--- src/rtl/moo_blk_seq.sv ---
// moo_blk_seq
// Block sequencer for the mode-of-operation core. Loads the message length
// into the size buffer, then processes the message one block at a time:
// pop an input block, start the cipher engine, wait for its completion,
// write the output block and consume one block from the size buffer.
// Signals completion once the remaining size reaches zero.
//
// Ports:
//   clk, rst_n           clock, asynchronous active-low reset
//   clr_core             synchronous abort, highest priority
//   start                one-cycle request to process a message
//   busy                 FSM is not idle
//   done                 one-cycle pulse on normal completion
//   remain_up            load size buffer with the message size
//   remain_nxt           consume one block in the size buffer
//   remain_size          remaining bytes from the size buffer
//   msg_lst / msg_done   remain_size < 17 / remain_size == 0
//   din_vld / din_rd     input FIFO block available / pop
//   core_start/core_done cipher engine handshake
//   dout_rdy / dout_wr   output buffer ready / write
//   blk_bytes, blk_mask  valid bytes and byte mask of the current block
//   blk_cnt              blocks completed since the last start
module moo_blk_seq #(
    parameter int BLK_BYTES = 16,
    parameter int CNT_W     = 16
) (
    input  logic             clk,
    input  logic             rst_n,
    input  logic             clr_core,
    input  logic             start,
    output logic             busy,
    output logic             done,
    output logic             remain_up,
    output logic             remain_nxt,
    input  logic [31:0]      remain_size,
    input  logic             msg_lst,
    input  logic             msg_done,
    input  logic             din_vld,
    output logic             din_rd,
    output logic             core_start,
    input  logic             core_done,
    input  logic             dout_rdy,
    output logic             dout_wr,
    output logic [4:0]       blk_bytes,
    output logic [15:0]      blk_mask,
    output logic [CNT_W-1:0] blk_cnt
);

    typedef enum logic [2:0] {
        S_IDLE,
        S_LOAD,
        S_CHK,
        S_WAIT_IN,
        S_RUN,
        S_WAIT_OUT,
        S_FIN
    } state_t;

    state_t            state_q;
    logic [4:0]        bytes_q;
    logic [4:0]        bytes_d;
    logic [15:0]       mask_q;
    logic [15:0]       mask_d;
    logic [CNT_W-1:0]  cnt_q;
    logic              rd_fire;
    logic              wr_fire;

    // Only the low five bits carry the tail length of the last block.
    logic              unused_size_hi;
    assign unused_size_hi = ^remain_size[31:5];

    // Handshake pulses are Mealy so that a block is taken in the same
    // cycle its valid/ready is seen; clr_core suppresses every pulse.
    assign rd_fire    = (state_q == S_WAIT_IN)  && din_vld  && !clr_core;
    assign wr_fire    = (state_q == S_WAIT_OUT) && dout_rdy && !clr_core;
    assign din_rd     = rd_fire;
    assign core_start = rd_fire;
    assign dout_wr    = wr_fire;
    assign remain_nxt = wr_fire;
    assign remain_up  = (state_q == S_LOAD) && !clr_core;
    assign done       = (state_q == S_FIN)  && !clr_core;
    assign busy       = (state_q != S_IDLE);

    assign blk_bytes  = bytes_q;
    assign blk_mask   = mask_q;
    assign blk_cnt    = cnt_q;

    always_comb begin
        bytes_d = msg_lst ? remain_size[4:0] : 5'(BLK_BYTES);
        mask_d  = '0;
        for (int unsigned i = 0; i < 16; i++) begin
            mask_d[i] = (i < 32'(bytes_d));
        end
    end

    always_ff @(posedge clk or negedge rst_n) begin
        if (!rst_n) begin
            state_q <= S_IDLE;
            bytes_q <= '0;
            mask_q  <= '0;
            cnt_q   <= '0;
        end else if (clr_core) begin
            state_q <= S_IDLE;
            cnt_q   <= '0;
        end else begin
            case (state_q)
                S_IDLE: begin
                    if (start) begin
                        state_q <= S_LOAD;
                        cnt_q   <= '0;
                    end
                end
                S_LOAD: state_q <= S_CHK;
                S_CHK: begin
                    // Size buffer has absorbed the previous load/consume here.
                    state_q <= msg_done ? S_FIN : S_WAIT_IN;
                end
                S_WAIT_IN: begin
                    if (din_vld) begin
                        bytes_q <= bytes_d;
                        mask_q  <= mask_d;
                        state_q <= S_RUN;
                    end
                end
                S_RUN: begin
                    if (core_done) state_q <= S_WAIT_OUT;
                end
                S_WAIT_OUT: begin
                    if (dout_rdy) begin
                        cnt_q   <= cnt_q + CNT_W'(1);
                        state_q <= S_CHK;
                    end
                end
                S_FIN:   state_q <= S_IDLE;
                default: state_q <= S_IDLE;
            endcase
        end
    end

endmodule

--- config.mk ---
export PLATFORM = asap7
export DESIGN_NAME = moo_blk_seq
export DESIGN_NICKNAME = d
export VERILOG_FILES = /design/src/rtl/moo_blk_seq.sv
export SDC_FILE = /design/constraint.sdc
export NUM_CORES = 1
export LEC_CHECK = 0
export BUFFER_PORTS_ARGS = -buffer_cell BUFx2_ASAP7_75t_R
export CAP_MARGIN = 5
export CORE_UTILIZATION = 49
export CORNER = TC
export CTS_CLUSTER_DIAMETER = 40
export CTS_CLUSTER_SIZE = 12
export DETAILED_ROUTE_END_ITERATION = 16
export PLACE_DENSITY_LB_ADDON = 0.3
export SETUP_SLACK_MARGIN = 10.0
export SLEW_MARGIN = 40
export SYNTH_ARGS = -nofsm -noshare
export SYNTH_HDL_FRONTEND = slang
export SYNTH_SLANG_ARGS = --single-unit
--- constraint.sdc ---
# times in ps, capacitances in fF
create_clock -name clk -period 850 [get_ports clk]
set_input_delay 42.5 -clock clk [delete_from_list [all_inputs] [get_ports clk]]
set_output_delay 42.5 -clock clk [all_outputs]
set_load 2 [all_outputs]
--- asap7_excerpts/config.mk ---
# Excerpt of asap7/config.mk
# A value set with ?= is a default, which the design's own settings replace.
export DONT_USE_CELLS          = *x1p*_ASAP7* *xp*_ASAP7*
export DONT_USE_CELLS          += SDF* ICG*
export PLACE_DENSITY ?= 0.60
export MIN_ROUTING_LAYER       ?= M2
export MIN_CLK_ROUTING_LAYER   ?= M4
export MAX_ROUTING_LAYER       ?= M7
--- asap7_excerpts/tech.lef ---
# Excerpt of asap7/lef/asap7_tech_1x_201209.lef
LAYER M2
  TYPE ROUTING ;
  DIRECTION HORIZONTAL ;
  WIDTH 0.018 ;
  PITCH 0.045 0.036 ;
END M2
LAYER M3
  TYPE ROUTING ;
  DIRECTION VERTICAL ;
  PITCH 0.036 ;
  WIDTH 0.018 ;
END M3
LAYER M4
  TYPE ROUTING ;
  DIRECTION HORIZONTAL ;
  PITCH 0.048 ;
  WIDTH 0.024 ;
END M4
LAYER M5
  TYPE ROUTING ;
  DIRECTION VERTICAL ;
  PITCH 0.048 ;
  WIDTH 0.024 ;
END M5
LAYER M6
  TYPE ROUTING ;
  DIRECTION HORIZONTAL ;
  PITCH 0.064 ;
  WIDTH 0.032 ;
END M6
LAYER M7
  TYPE ROUTING ;
  DIRECTION VERTICAL ;
  PITCH 0.064 ;
  WIDTH 0.032 ;
  TYPE ROUTING ;
  DIRECTION VERTICAL ;
END M7
# Excerpt of asap7/lef/asap7sc7p5t_28_R_1x_220121a.lef
SITE asap7sc7p5t
  CLASS CORE ;
  SIZE 0.054 BY 0.270 ;
END asap7sc7p5t
--- asap7_excerpts/setRC.tcl ---
# Excerpt of asap7/setRC.tcl
# Resistance in kohm and capacitance in fF, per um of wire. Final timing uses extracted values instead.
set_layer_rc -layer M2 -resistance 4.62311E-02 -capacitance 1.84542E-01
set_layer_rc -layer M3 -resistance 3.63251E-02 -capacitance 1.53955E-01
set_layer_rc -layer M4 -resistance 2.03083E-02 -capacitance 1.89434E-01
set_layer_rc -layer M5 -resistance 1.93005E-02 -capacitance 1.71593E-01
set_layer_rc -layer M6 -resistance 1.18619E-02 -capacitance 1.76146E-01
set_layer_rc -layer M7 -resistance 1.25311E-02 -capacitance 1.47030E-01
set_wire_rc -signal -resistance 3.23151E-02 -capacitance 1.73323E-01
set_wire_rc -clock -resistance 5.13971E-02 -capacitance 1.44549E-01
--- asap7_excerpts/cells.lib ---
/* An excerpt, not the whole library; the values are those that the flow read. Cells: for some kinds
   of gate, the type with the most total area after synthesis of the first run. It also covers part
   of the worst setup path after synthesis of the first run. Delay tables are given for some arcs of
   that path, cut to the rows and columns near its slews and loads. All files have the units and
   conditions of the first. Everything else is left out. */
/* asap7/lib/NLDM/asap7sc7p5t_AO_RVT_TT_nldm_211120.lib.gz */
library (asap7sc7p5t_AO_RVT_TT_nldm_211120) {
  delay_model : table_lookup;
  capacitive_load_unit (1,ff);
  leakage_power_unit : "1pW";
  time_unit : "1ps";
  voltage_unit : "1V";
  nom_temperature : 25;
  nom_voltage : 0.7;
  operating_conditions (PVT_0P7V_25C) {
    process : 1;
    temperature : 25;
    voltage : 0.7;
  }
  cell (AO21x1_ASAP7_75t_R) {
    area : 0.08748;
    leakage_power () {
      value : 121.333;
    }
    pin (Y) {
      direction : output;
      function : "(A1 * A2) + (B)";
      max_capacitance : 46.08;
    }
    pin (A1) {
      direction : input;
      capacitance : 0.556025;
      rise_capacitance : 0.556025;
      fall_capacitance : 0.547479;
    }
    pin (A2) {
      direction : input;
      capacitance : 0.57002;
      rise_capacitance : 0.57002;
      fall_capacitance : 0.56961;
    }
    pin (B) {
      direction : input;
      capacitance : 0.570737;
      rise_capacitance : 0.56451;
      fall_capacitance : 0.570737;
    }
  }
}
/* asap7/lib/NLDM/asap7sc7p5t_INVBUF_RVT_TT_nldm_220122.lib.gz */
library (asap7sc7p5t_INVBUF_RVT_TT_nldm_211120) {
  lu_table_template (delay_template_7x7_x1) {
    variable_1 : input_net_transition;
    variable_2 : total_output_net_capacitance;
  }
  cell (BUFx2_ASAP7_75t_R) {
    area : 0.0729;
    pin (Y) {
      direction : output;
      function : "A";
      max_capacitance : 92.16;
      timing () {
        related_pin : "A";
        timing_sense : positive_unate;
        timing_type : combinational;
        cell_rise (delay_template_7x7_x1) {
          index_1 ("20, 40, 80");
          index_2 ("1.44, 2.88, 5.76, 11.52, 23.04");
          values ( \
            "22.2077, 25.515, 31.5351, 43.0399, 65.9169", \
            "27.6291, 31.04, 37.1229, 48.6769, 71.4952", \
            "34.9755, 38.488, 44.615, 56.2311, 79.1033" \
          );
        }
      }
    }
    pin (A) {
      direction : input;
      capacitance : 0.534279;
      rise_capacitance : 0.534279;
      fall_capacitance : 0.53423;
    }
  }
  cell (INVx1_ASAP7_75t_R) {
    area : 0.04374;
    leakage_power () {
      value : 51.1588;
    }
    pin (Y) {
      direction : output;
      function : "!A";
      max_capacitance : 46.08;
      timing () {
        related_pin : "A";
        timing_sense : negative_unate;
        timing_type : combinational;
        cell_rise (delay_template_7x7_x1) {
          index_1 ("20, 40, 80");
          index_2 ("2.88, 5.76");
          values ( \
            "21.1646, 32.4575", \
            "28.2361, 39.9619", \
            "38.7407, 54.3196" \
          );
        }
        cell_fall (delay_template_7x7_x1) {
          index_1 ("20, 40, 80, 160");
          index_2 ("1.44, 2.88, 5.76");
          values ( \
            "13.3743, 18.4017, 27.697", \
            "17.8226, 24.5832, 35.049", \
            "23.7179, 33.1966, 47.1425", \
            "31.2389, 44.3655, 63.7283" \
          );
        }
      }
    }
    pin (A) {
      direction : input;
      capacitance : 0.619928;
      rise_capacitance : 0.619928;
      fall_capacitance : 0.619647;
    }
  }
}
/* asap7/lib/NLDM/asap7sc7p5t_OA_RVT_TT_nldm_211120.lib.gz */
library (asap7sc7p5t_OA_RVT_TT_nldm_211120) {
  cell (OA21x2_ASAP7_75t_R) {
    area : 0.10206;
    leakage_power () {
      value : 177.822;
    }
    pin (Y) {
      direction : output;
      function : "(A1 * B) + (A2 * B)";
      max_capacitance : 92.16;
    }
    pin (A1) {
      direction : input;
      capacitance : 0.554684;
      rise_capacitance : 0.547145;
      fall_capacitance : 0.554684;
    }
    pin (A2) {
      direction : input;
      capacitance : 0.584891;
      rise_capacitance : 0.583924;
      fall_capacitance : 0.584891;
    }
    pin (B) {
      direction : input;
      capacitance : 0.572654;
      rise_capacitance : 0.572654;
      fall_capacitance : 0.565111;
    }
  }
}
/* asap7/lib/NLDM/asap7sc7p5t_SEQ_RVT_TT_nldm_220123.lib */
library (asap7sc7p5t_SEQ_RVT_TT_nldm_220123) {
  lu_table_template (delay_template_7x7) {
    variable_1 : input_net_transition;
    variable_2 : total_output_net_capacitance;
  }
  cell (DFFASRHQNx1_ASAP7_75t_R) {
    area : 0.37908;
    leakage_power () {
      value : 288.555;
    }
    pin (QN) {
      direction : output;
      function : "IQN";
      max_capacitance : 46.08;
      timing () {
        related_pin : "CLK";
        timing_sense : non_unate;
        timing_type : rising_edge;
        cell_rise (delay_template_7x7) {
          index_1 ("5, 10, 20");
          index_2 ("2.88, 5.76");
          values ( \
            "65.0016, 79.1087", \
            "66.7304, 80.8384", \
            "70.0939, 84.197" \
          );
        }
      }
    }
    pin (CLK) {
      direction : input;
      capacitance : 0.462899;
      rise_capacitance : 0.462899;
      fall_capacitance : 0.461096;
    }
    pin (D) {
      direction : input;
      capacitance : 0.561679;
      rise_capacitance : 0.561679;
      fall_capacitance : 0.558755;
    }
    pin (RESETN) {
      direction : input;
      capacitance : 0.73979;
      rise_capacitance : 0.73979;
      fall_capacitance : 0.737324;
    }
    pin (SETN) {
      direction : input;
      capacitance : 1.07945;
      rise_capacitance : 1.07724;
      fall_capacitance : 1.07945;
    }
    ff (IQN,IQNN) {
      clear : "!SETN";
      clocked_on : "CLK";
      next_state : "!D";
      preset : "!RESETN";
    }
  }
}
/* asap7/lib/NLDM/asap7sc7p5t_SIMPLE_RVT_TT_nldm_211120.lib.gz */
library (asap7sc7p5t_SIMPLE_RVT_TT_nldm_211120) {
  lu_table_template (delay_template_7x7_x1) {
    variable_1 : input_net_transition;
    variable_2 : total_output_net_capacitance;
  }
  cell (OR5x1_ASAP7_75t_R) {
    area : 0.11664;
    pin (Y) {
      direction : output;
      function : "(A) + (B) + (C) + (D) + (E)";
      max_capacitance : 46.08;
      timing () {
        related_pin : "C";
        timing_sense : positive_unate;
        timing_type : combinational;
        cell_fall (delay_template_7x7_x1) {
          index_1 ("20, 40");
          index_2 ("1.44, 2.88");
          values ( \
            "50.6988, 57.9767", \
            "54.5835, 61.8386" \
          );
        }
      }
    }
    pin (A) {
      direction : input;
      capacitance : 0.516661;
      rise_capacitance : 0.516661;
      fall_capacitance : 0.515297;
    }
    pin (B) {
      direction : input;
      capacitance : 0.469667;
      rise_capacitance : 0.458156;
      fall_capacitance : 0.469667;
    }
    pin (C) {
      direction : input;
      capacitance : 0.468006;
      rise_capacitance : 0.456165;
      fall_capacitance : 0.468006;
    }
    pin (D) {
      direction : input;
      capacitance : 0.468636;
      rise_capacitance : 0.457041;
      fall_capacitance : 0.468636;
    }
    pin (E) {
      direction : input;
      capacitance : 0.505944;
      rise_capacitance : 0.493509;
      fall_capacitance : 0.505944;
    }
  }
}
# The excerpt's cells in the synthesized netlist of the first run
[synth_cell_usage]
columns = ["cell", "n", "area_um2"]
rows = [
  ["DFFASRHQNx1", 39, 14.784],
  ["INVx1", 47, 2.056],
  ["OA21x2", 19, 1.939],
  ["AO21x1", 18, 1.575],
  ["BUFx2", 11, 0.802],
  ["OR5x1", 4, 0.467],
  ["other types (20)", 102, 10.162],
  ["all cells", 240, 31.784],
]

# Cell delays on the worst setup path before layout of the first run
# OpenSTA, ideal clock, no wires.
[synth_launch]
path_type = "register to output"
launch_clk_at_ps = 0.0
[synth_path_arcs]
columns = ["cell", "arc", "edge_in_out", "input_slew_ps", "load_fF", "arc_delay_ps"]
rows = [
  ["DFFASRHQNx1", "CLK to QN", "rise to rise", 0.0, 4.62, 71.8],
  ["INVx1", "A to Y", "rise to fall", 53.8, 3.91, 31.7],
  ["OR5x1", "C to Y", "fall to fall", 37.2, 2.72, 60.5],
  ["INVx1", "A to Y", "fall to rise", 30.7, 4.82, 32.7],
  ["BUFx2", "A to Y", "rise to rise", 47.2, 7.73, 42.4],
  ["BUFx2", "A to Y", "rise to rise", 38.0, 2.00, 28.4],
]
[synth_capture]
arrival_time_ps = 267.6
required_time_ps = 807.5
path_slack_ps = 539.9

==> qor.txt, run 1 <==
status: completed
cell area after layout: 39.3 um2
area occupied by multi-input gates: 14.1 um2
worst endpoint required time: 808 ps
post_cts resized: 0
residual DRC count: 0
top cells by area, synth: DFFASRHQNx1 47%, INVx1 6.5%, OA21x2 6.1%
Final ANT Viol Nets: 0
Area growth, synth to finish: 23.7%
Max Freq: 2080 MHz
endpoints failing setup: 0
drt pass-1 iters: 4
worst-path maximum fanout: 23
cell mode on critical path: INVx1
GPL Wtd Cong: 0.541
total detailed-routing wirelength: 584 um
leading cell type in the layout, fill and taps excluded: BUFx2
first-pass GRT wire length: 953 um
hold endpoint: state_q[2]
Yosys warning count: 1
CP Launch Type: flip-flop
layout cell share with drive strength beyond 1: 0.349
worst rel slew slack: 0.483
post-synth top area share: 0.465
Avg Inst Size Synth: 0.132 um2
R2R cell count: 6
Slew @ Worst Pin: 166 ps
Hold Path Class: input pin to flip-flop
chip width: 10.1 um
dpl hpwl: 435 um
Pleak: 0.0287 uW
Die Area: 101 um2
GRT overflow: 0
Root Buffer: BUFx2
CTS tree: done
Fin. Hold Viols: 0
setup TNS: 0 ps
drt wl/cell: 1.50 um
core box area: 62.6 um2
Post-Syn Instances: 240
Critical Path Max Stage Delay: 110 ps
Num Clock Sinks: 39
CTS clock-pin slew for the worst setup and hold paths: 36 ps
fillers: 349
terminus of the critical flop-to-flop path: blk_mask[0]
Distinct cells, synth: 26
worst reg2reg startpoint: state_q[2]
CP Capture Type: output port
vias in the first global route: 2,197
GR Util All Layers: 0.0733
crit path time final: 480 ps
die height: 10.1 um
starting density of the core: 0.508
Max Cap Violations: 0
CP max-delay cell: OR5x1
sequential fraction of the synthesis area: 0.465
Hold Startpoint: clr_core
register bit count reported by yosys: 39
pre-CTS setup slack: 419 ps
Critical path buffers and inverters: 3
synthesized area: 31.8 um2
postcts setup bufs: 0
worst vdd ir: 1.19 mV
placed cells: 382
Data arrival, critical path: 438 ps
I/O Pins: 85
Worst Hold Depth: 2
I/O Buffers: 57
total CTS buffers: 5
Clk Latency, worst-skew pair: 53 ps
Placed Area: 38.5 um2
Non-Filler Instances: 390
row cnt: 29
FF-to-FF setup slack: 410 ps
final slew viol count: 0
Ant. Diodes: 0
fin crit share: 0.565
Top delay family on crit path: buffers and inverters
Critical Setup Path Class: flip-flop to output port
largest net degree at the start of global routing: 40
DRT iter0 DRCs: 42
worst-path cell chain: INVx1 > OR5x1 > INVx1 > BUFx2
pwr/cell area: 4260 nW/um2
maximum root-to-sink buffer count: 2
htree depth: 2
Vias/cell: 6.19
cell taking the most area after synthesis: DFFASRHQNx1
clk_skew: 5.06 ps
commonest cells after routing, fill and taps aside: 62 x BUFx2, 47 x INVx1, 39 x DFFASRHQNx1, 39 x TIEHIx1, 19 x OA21x2
Storage cell area: 14.8 um2
Hold Buf Count CTS: 0
DR vias: 2,413
RSZ-0062 raised after global routing: no
final net count: 372
post-route setup slack: 370 ps
## state kept, by name (all words and copies together), names as in the netlist
register / flops
blk_bytes: 5
blk_cnt: 16
blk_mask: 15
state_q: 3
## area by class of cell
type / instances / share of cell area
sequential: 39 / 0.376
clock inverter: 1 / 0.00185
multi-input combinational: 142 / 0.359
timing repair buffer: 57 / 0.106
inverter: 47 / 0.0523
tap: 58 / 0.0430
tie: 39 / 0.0434
clock buffer: 7 / 0.0189
## worst max-delay path by stage
stage               depth (start not counted)  slack (ps)  startpoint          end
floorplan                                   5         540  state_q[2]       din_rd
global placement                            6         424  state_q[2]  blk_mask[0]
detailed placement                          6         419  state_q[2]  blk_mask[0]
CTS                                         4         371  state_q[2]   core_start
global route                                4         345  state_q[2]       din_rd
finish                                      4         370  state_q[2]       din_rd
## report_power, final
| part | internal (uW) | leakage, uW | total (uW) | switching, uW |
|---|---|---|---|---|
| sequential | 60.1 | 0.00615 | 65.9 | 5.80 |
| combinational | 32.1 | 0.0216 | 68.2 | 36.1 |
| clock | 15.3 | 0.000964 | 33.3 | 17.9 |
| total | 108 | 0.0287 | 167 | 59.8 |
## synthesized netlist by cell type
cell type	n
BUFx2	11
OA31x2	1
OA21x2	19
INVx1	47
AND4x1	1
OAI21x1	7
DFFASRHQNx1	39
AO221x1	2
OR4x1	4
AOI21x1	6
AND3x2	1
NOR2x1	7
AND5x1	1
NOR3x2	1
AND3x1	17
TIEHIx1	1
OR2x2	9
NOR3x1	1
OR5x1	4
AO21x1	18
XNOR2x2	1
OR3x1	18
OA211x2	5
AO22x1	1
NAND2x1	4
AND2x2	14
## through the flow
step / total power (uW) / hold WS [ps] / utilization
2_1_floorplan: 115 / 21.3 / -
3_3_place_gp: 136 / 65.8 / 0.615
3_5_place_dp: 136 / 66.7 / 0.615
4_1_cts: 168 / 7.62 / 0.628
5_1_grt: 174 / 5.15 / 0.628
6_report: 167 / 9.24 / 0.628
## cells by family (layout without fill, tap and decap cells)
family / after synthesis / in the layout / synth area share
compound gates: 59 / 59 / 0.197
buf+inv: 58 / 112 / 0.0899
other cells: 1 / 39 / 0.00138
flops: 39 / 39 / 0.465
xor+xnor: 1 / 1 / 0.00505
simple gates: 82 / 82 / 0.242
## metal layers
layer	track usage	routed length (um)
M2	0.161	216
M3	0.143	282
M4	0.0265	54
M5	0.0298	31
M6	0	0
M7	0	0
Note: power is estimated with default switching activity, not from simulation.
==> inputs of run 2 (changes only) <==
clock period = 450 ps   (was 850 ps; I/O delays follow)
==> qor.txt, run 2 (same netlist as run 1, synthesis figures left out) <==
vias in the first global route: 2,219 (+1.0%)
max reg flops: 16 (unchanged)
chip width: 10.1 um (unchanged)
dpl hpwl: 447 um (+2.7%)
Hold Path Class: input pin to flip-flop
fin crit share: 0.805
worst vdd ir: 1.84 mV (+54%)
CTS clock-pin slew for the worst setup and hold paths: 36 ps (about the same)
Final ANT Viol Nets: 0 (unchanged)
crit path time final: 362 ps
I/O Buffers: 57 (unchanged)
first-pass GRT wire length: 971 um (+1.9%)
commonest cells after routing, fill and taps aside: 66 x BUFx2, 47 x INVx1, 39 x DFFASRHQNx1, 39 x TIEHIx1, 19 x OA21x2
core box area: 62.6 um2 (unchanged)
drt wl/cell: 1.51 um (+0.59%)
DRT iter0 DRCs: 84 (+100%)
Num Clock Sinks: 39 (unchanged)
Slew @ Worst Pin: 168 ps (+2.27 ps)
CP Capture Type: output port
I/O Pins: 85 (unchanged)
worst-path maximum fanout: 19 (-17%)
Die Area: 101 um2 (unchanged)
layout cell share with drive strength beyond 1: 0.359 (+0.00965)
Max Cap Violations: 0 (unchanged)
GPL Wtd Cong: 0.541 (+0.11%)
GR Util All Layers: 0.0746 (+0.00127)
Fin. Hold Viols: 0 (unchanged)
total CTS buffers: 5 (unchanged)
Max Freq: 2760 MHz
setup TNS: 0 ps (unchanged)
GRT overflow: 0 (unchanged)
starting density of the core: 0.508 (unchanged)
GR Layer Usage M3: 0.143 (+0.000629)
Root Buffer: BUFx2
M4 usage: 0.0302 (+0.00367)
largest net degree at the start of global routing: 40 (unchanged)
htree depth: 2 (unchanged)
Area growth, synth to finish: 24.9%
Vias/cell: 6.27 (+1.4%)
final core occ: 0.634 (+0.00606)
CTS tree: done
postcts setup bufs: 0 (unchanged)
status: completed
row cnt: 29 (unchanged)
Clk Latency, worst-skew pair: 53 ps (about the same)
grt M2 use: 0.166 (+0.00544)
residual DRC count: 0 (unchanged)
GRT busiest layer: M2
maximum root-to-sink buffer count: 2 (unchanged)
worst endpoint required time: 428 ps (-380 ps)
Pleak: 0.0292 uW (+1.7%)
CP Launch Type: flip-flop
endpoints failing setup: 0 (unchanged)
total detailed-routing wirelength: 595 um (+1.9%)
pwr/cell area: 7980 nW/um2 (+87%)
final net count: 377 (+1.3%)
drt pass-1 iters: 4 (unchanged)
RSZ-0062 raised after global routing: no
clk_skew: 5.33 ps (+0.270 ps)
die height: 10.1 um (unchanged)
worst rel slew slack: 0.476 (-0.00710)
leading cell type in the layout, fill and taps excluded: BUFx2
Ant. Diodes: 0 (unchanged)
final slew viol count: 0 (unchanged)
Critical Setup Path Class: flip-flop to output port
Data arrival, critical path: 340 ps (-98 ps)
DR vias: 2,478 (+2.7%)
[run 2: worst paths after layout]
kind                             from          end  slack [ps]  cells past startpoint
max in group asynchronous       rst_n   blk_cnt[3]         403                      2
min                          clr_core   state_q[2]           4                      3
max                        state_q[2]       din_rd          88                      4
max reg2reg                state_q[2]  blk_mask[0]         108                      6
min reg2reg                blk_cnt[8]   blk_cnt[8]          66                      1
min in group asynchronous       rst_n  blk_mask[1]          11                      2
[run 2: cell type report]
class | instances | area [um2]
clock inverter | 1 | 0.0729
tie | 39 | 1.71
tap | 58 | 1.69
sequential | 39 | 14.8
timing repair buffer | 62 | 4.53
fill | 392 | 22.9
multi-input combinational | 142 | 14.1
inverter | 47 | 2.06
clock buffer | 7 | 0.744
[run 2: repair_timing]
action / 4_1_cts / 5_1_grt
resized for setup: 0 / 0
endpoints found under the hold margin: 27 / 0
hold buffers: 4 / 0
[run 2: routing by layer]
| metal | part of all wire | vias to the layer above | routed length, um |
|---|---|---|---|
| M1 | - | 945 | - |
| M4 | 0.092 | 40 | 55 |
| M7 | 0 | - | 0 |
| M3 | 0.48 | 134 | 288 |
| M5 | 0.045 | 0 | 27 |
| M2 | 0.38 | 1359 | 224 |
| M6 | 0 | 0 | 0 |
[run 2: report_power, final]
group | internal (uW) | switching, uW | leakage [uW] | total [uW]
logic | 61.1 | 68.1 | 0.0221 | 129
registers | 114 | 11.1 | 0.00615 | 125
clock network | 29.0 | 33.8 | 0.000964 | 62.7
total | 204 | 113 | 0.0292 | 317
[run 2: critical path: stages (launching register included)]
cell and delay [ps]:
DFFASRHQNx1 87, INVx1 37, OR5x1 56, INVx1 61
BUFx2 42
[run 2: per-stage QoR]
step | hold slack (ps) | power [uW] | cells | cell area, um2 | setup WS, ps
after floorplan | 1.34 | 217 | 278 | 33.4 | 148
after global placement | 52.8 | 256 | 383 | 38.6 | 121
after detailed placement | 53.4 | 257 | 383 | 38.6 | 118
after CTS | 3.07 | 319 | 395 | 39.7 | 88.6
after global routing | 1.99 | 329 | 395 | 39.7 | 72.6
final | 4.05 | 317 | 395 | 39.7 | 87.9
==> inputs of run 3 (changes only) <==
CORE_UTILIZATION = 47   (was 49)
clock period = 290 ps   (was 450 ps; I/O delays follow)
==> qor.txt, run 3 (same netlist as run 1, synthesis figures left out) <==
status: completed
Fin. Hold Viols: 0 (unchanged)
Hold Path Class: input pin to async pin
Root Buffer: BUFx2
Clk Latency, worst-skew pair: 53 ps (about the same)
drt pass-1 iters: 4 (unchanged)
worst vdd ir: 2.87 mV (+57%)
DRT iter0 DRCs: 52 (-38%)
fin crit share: 0.975
dpl hpwl: 473 um (+5.8%)
CP Depth: 6 (+2)
Ant. Diodes: 0 (unchanged)
Top delay family on crit path: simple AND/OR/NAND/NOR gates
Max Cap Violations: 0 (unchanged)
setup TNS: 0 ps (unchanged)
CP Capture Type: flip-flop
final net count: 415 (+10%)
CTS clock-pin slew for the worst setup and hold paths: 37 ps (about the same)
GPL Wtd Cong: 0.554 (+2.4%)
Max Freq: 3540 MHz
vias in the first global route: 2,481 (+12%)
Die Area: 105 um2 (+3.4%)
DR vias: 2,667 (+7.6%)
CP Launch Type: flip-flop
CP max-delay cell: DFFASRHQNx1
Area growth, synth to finish: 35.6%
maximum root-to-sink buffer count: 2 (unchanged)
Final ANT Viol Nets: 0 (unchanged)
Pleak: 0.0355 uW (+22%)
total CTS buffers: 5 (unchanged)
largest net degree at the start of global routing: 40 (unchanged)
crit path time final: 283 ps
worst rel slew slack: 0.471 (-0.00439)
residual DRC count: 0 (unchanged)
worst endpoint required time: 327 ps (-100 ps)
Critical Path Max Stage Delay: 69 ps (-17 ps)
htree depth: 2 (unchanged)
clk_skew: 5.09 ps (-0.239 ps)
RSZ-0062 raised after global routing: yes
core box area: 66.0 um2 (+5.5%)
worst-path cell chain: OR5x1 > OR5x1 > BUFx3 > NOR2x2 > AND3x1 > OA21x2
cell mode on critical path: OR5x1
first-pass GRT wire length: 1060 um (+8.9%)
I/O Pins: 85 (unchanged)
placed cells: 407 (+6.3%)
total detailed-routing wirelength: 640 um (+7.6%)
Vias/cell: 6.13 (-2.3%)
Critical Setup Path Class: flip-flop to flip-flop
Slew @ Worst Pin: 169 ps (+1.41 ps)
post-route setup slack: 7.29 ps (-80.6 ps)
final slew viol count: 0 (unchanged)
row cnt: 30 (+3.4%)
drt wl/cell: 1.47 um (-2.3%)
endpoints failing setup: 0 (unchanged)
starting density of the core: 0.481 (-0.0267)
GR Util All Layers: 0.0782 (+0.00365)
leading cell type in the layout, fill and taps excluded: BUFx2
pre-CTS setup slack: 8.74 ps (-109 ps)
layout cell share with drive strength beyond 1: 0.443 (+0.0836)
GRT overflow: 0 (unchanged)
pwr/cell area: 11,500 nW/um2 (+44%)
Num Clock Sinks: 39 (unchanged)
Data arrival, critical path: 320 ps (-20 ps)
I/O Buffers: 57 (unchanged)
Non-Filler Instances: 435 (+10%)
max reg flops: 16 (unchanged)
die height: 10.2 um (+1.7%)
R2R cell count: 6 (unchanged)
commonest cells after routing, fill and taps aside: 71 x BUFx2, 44 x INVx1, 39 x DFFASRHQNx1, 39 x TIEHIx1, 33 x BUFx3
worst-path maximum fanout: 3 (-16)
Critical path buffers and inverters: 1 (-2)
chip width: 10.2 um (+1.7%)
CTS tree: done
run 3: layout make-up:
cell class | count | area (um2)
Multi-Input combinational cell | 142 | 14.2
Inverter | 47 | 2.10
Tap cell | 60 | 1.75
Sequential cell | 39 | 14.8
Tie cell | 39 | 1.71
Fill cell | 391 | 23.0
Clock inverter | 2 | 0.146
Clock buffer | 6 | 0.437
Timing Repair Buffer | 100 | 7.92
run 3: metrics by stage:
step	power, uW	cell area (um2)	hold slack, ps	util
6_report	495	43.1	1.82	0.652
4_1_cts	497	42.7	2.76	0.646
3_3_place_gp	412	40.7	45.1	0.616
3_5_place_dp	414	40.7	45.6	0.616
5_1_grt	514	43.1	0.774	0.652
2_1_floorplan	338	33.5	-6.66	-
run 3: final timing paths:
path,startpoint,endpoint,slack (ps)
worst min register to register,blk_mask[3],blk_mask[3],68
worst max register to register,blk_cnt[0],blk_cnt[13],7
max in group asynchronous,rst_n,blk_bytes[2],251
worst min-delay path,rst_n,blk_cnt[5],2
worst max-delay path,blk_cnt[0],blk_cnt[13],7
min in group clk,remain_size[4],blk_mask[8],4
run 3: what timing repair did:
action                     CTS  global route
hold endpoints to repair    46             0
setup buffers                7             3
resized for setup            3             5
gates cloned                 0             0
hold buffers                10             0
pin swaps                    2             3
setup endpoints to repair    5             6
run 3: power breakdown:
| part | internal (uW) | leakage (uW) | switching [uW] | total, uW |
|---|---|---|---|---|
| Combinational | 114 | 0.0288 | 116 | 229 |
| Clock | 23.9 | 0.000563 | 52.9 | 76.7 |
| Sequential | 176 | 0.00615 | 12.9 | 189 |
| Total | 314 | 0.0355 | 181 | 495 |
run 3: metal layers:
layer,share of wire,wire (um),track usage,up-vias
M1,-,-,-,1021
M2,0.37,235,0.172,1451
M3,0.48,308,0.154,157
M4,0.092,59,0.0284,38
M5,0.056,36,0.0296,0
M6,0,0,0,0
M7,0,0,0,-
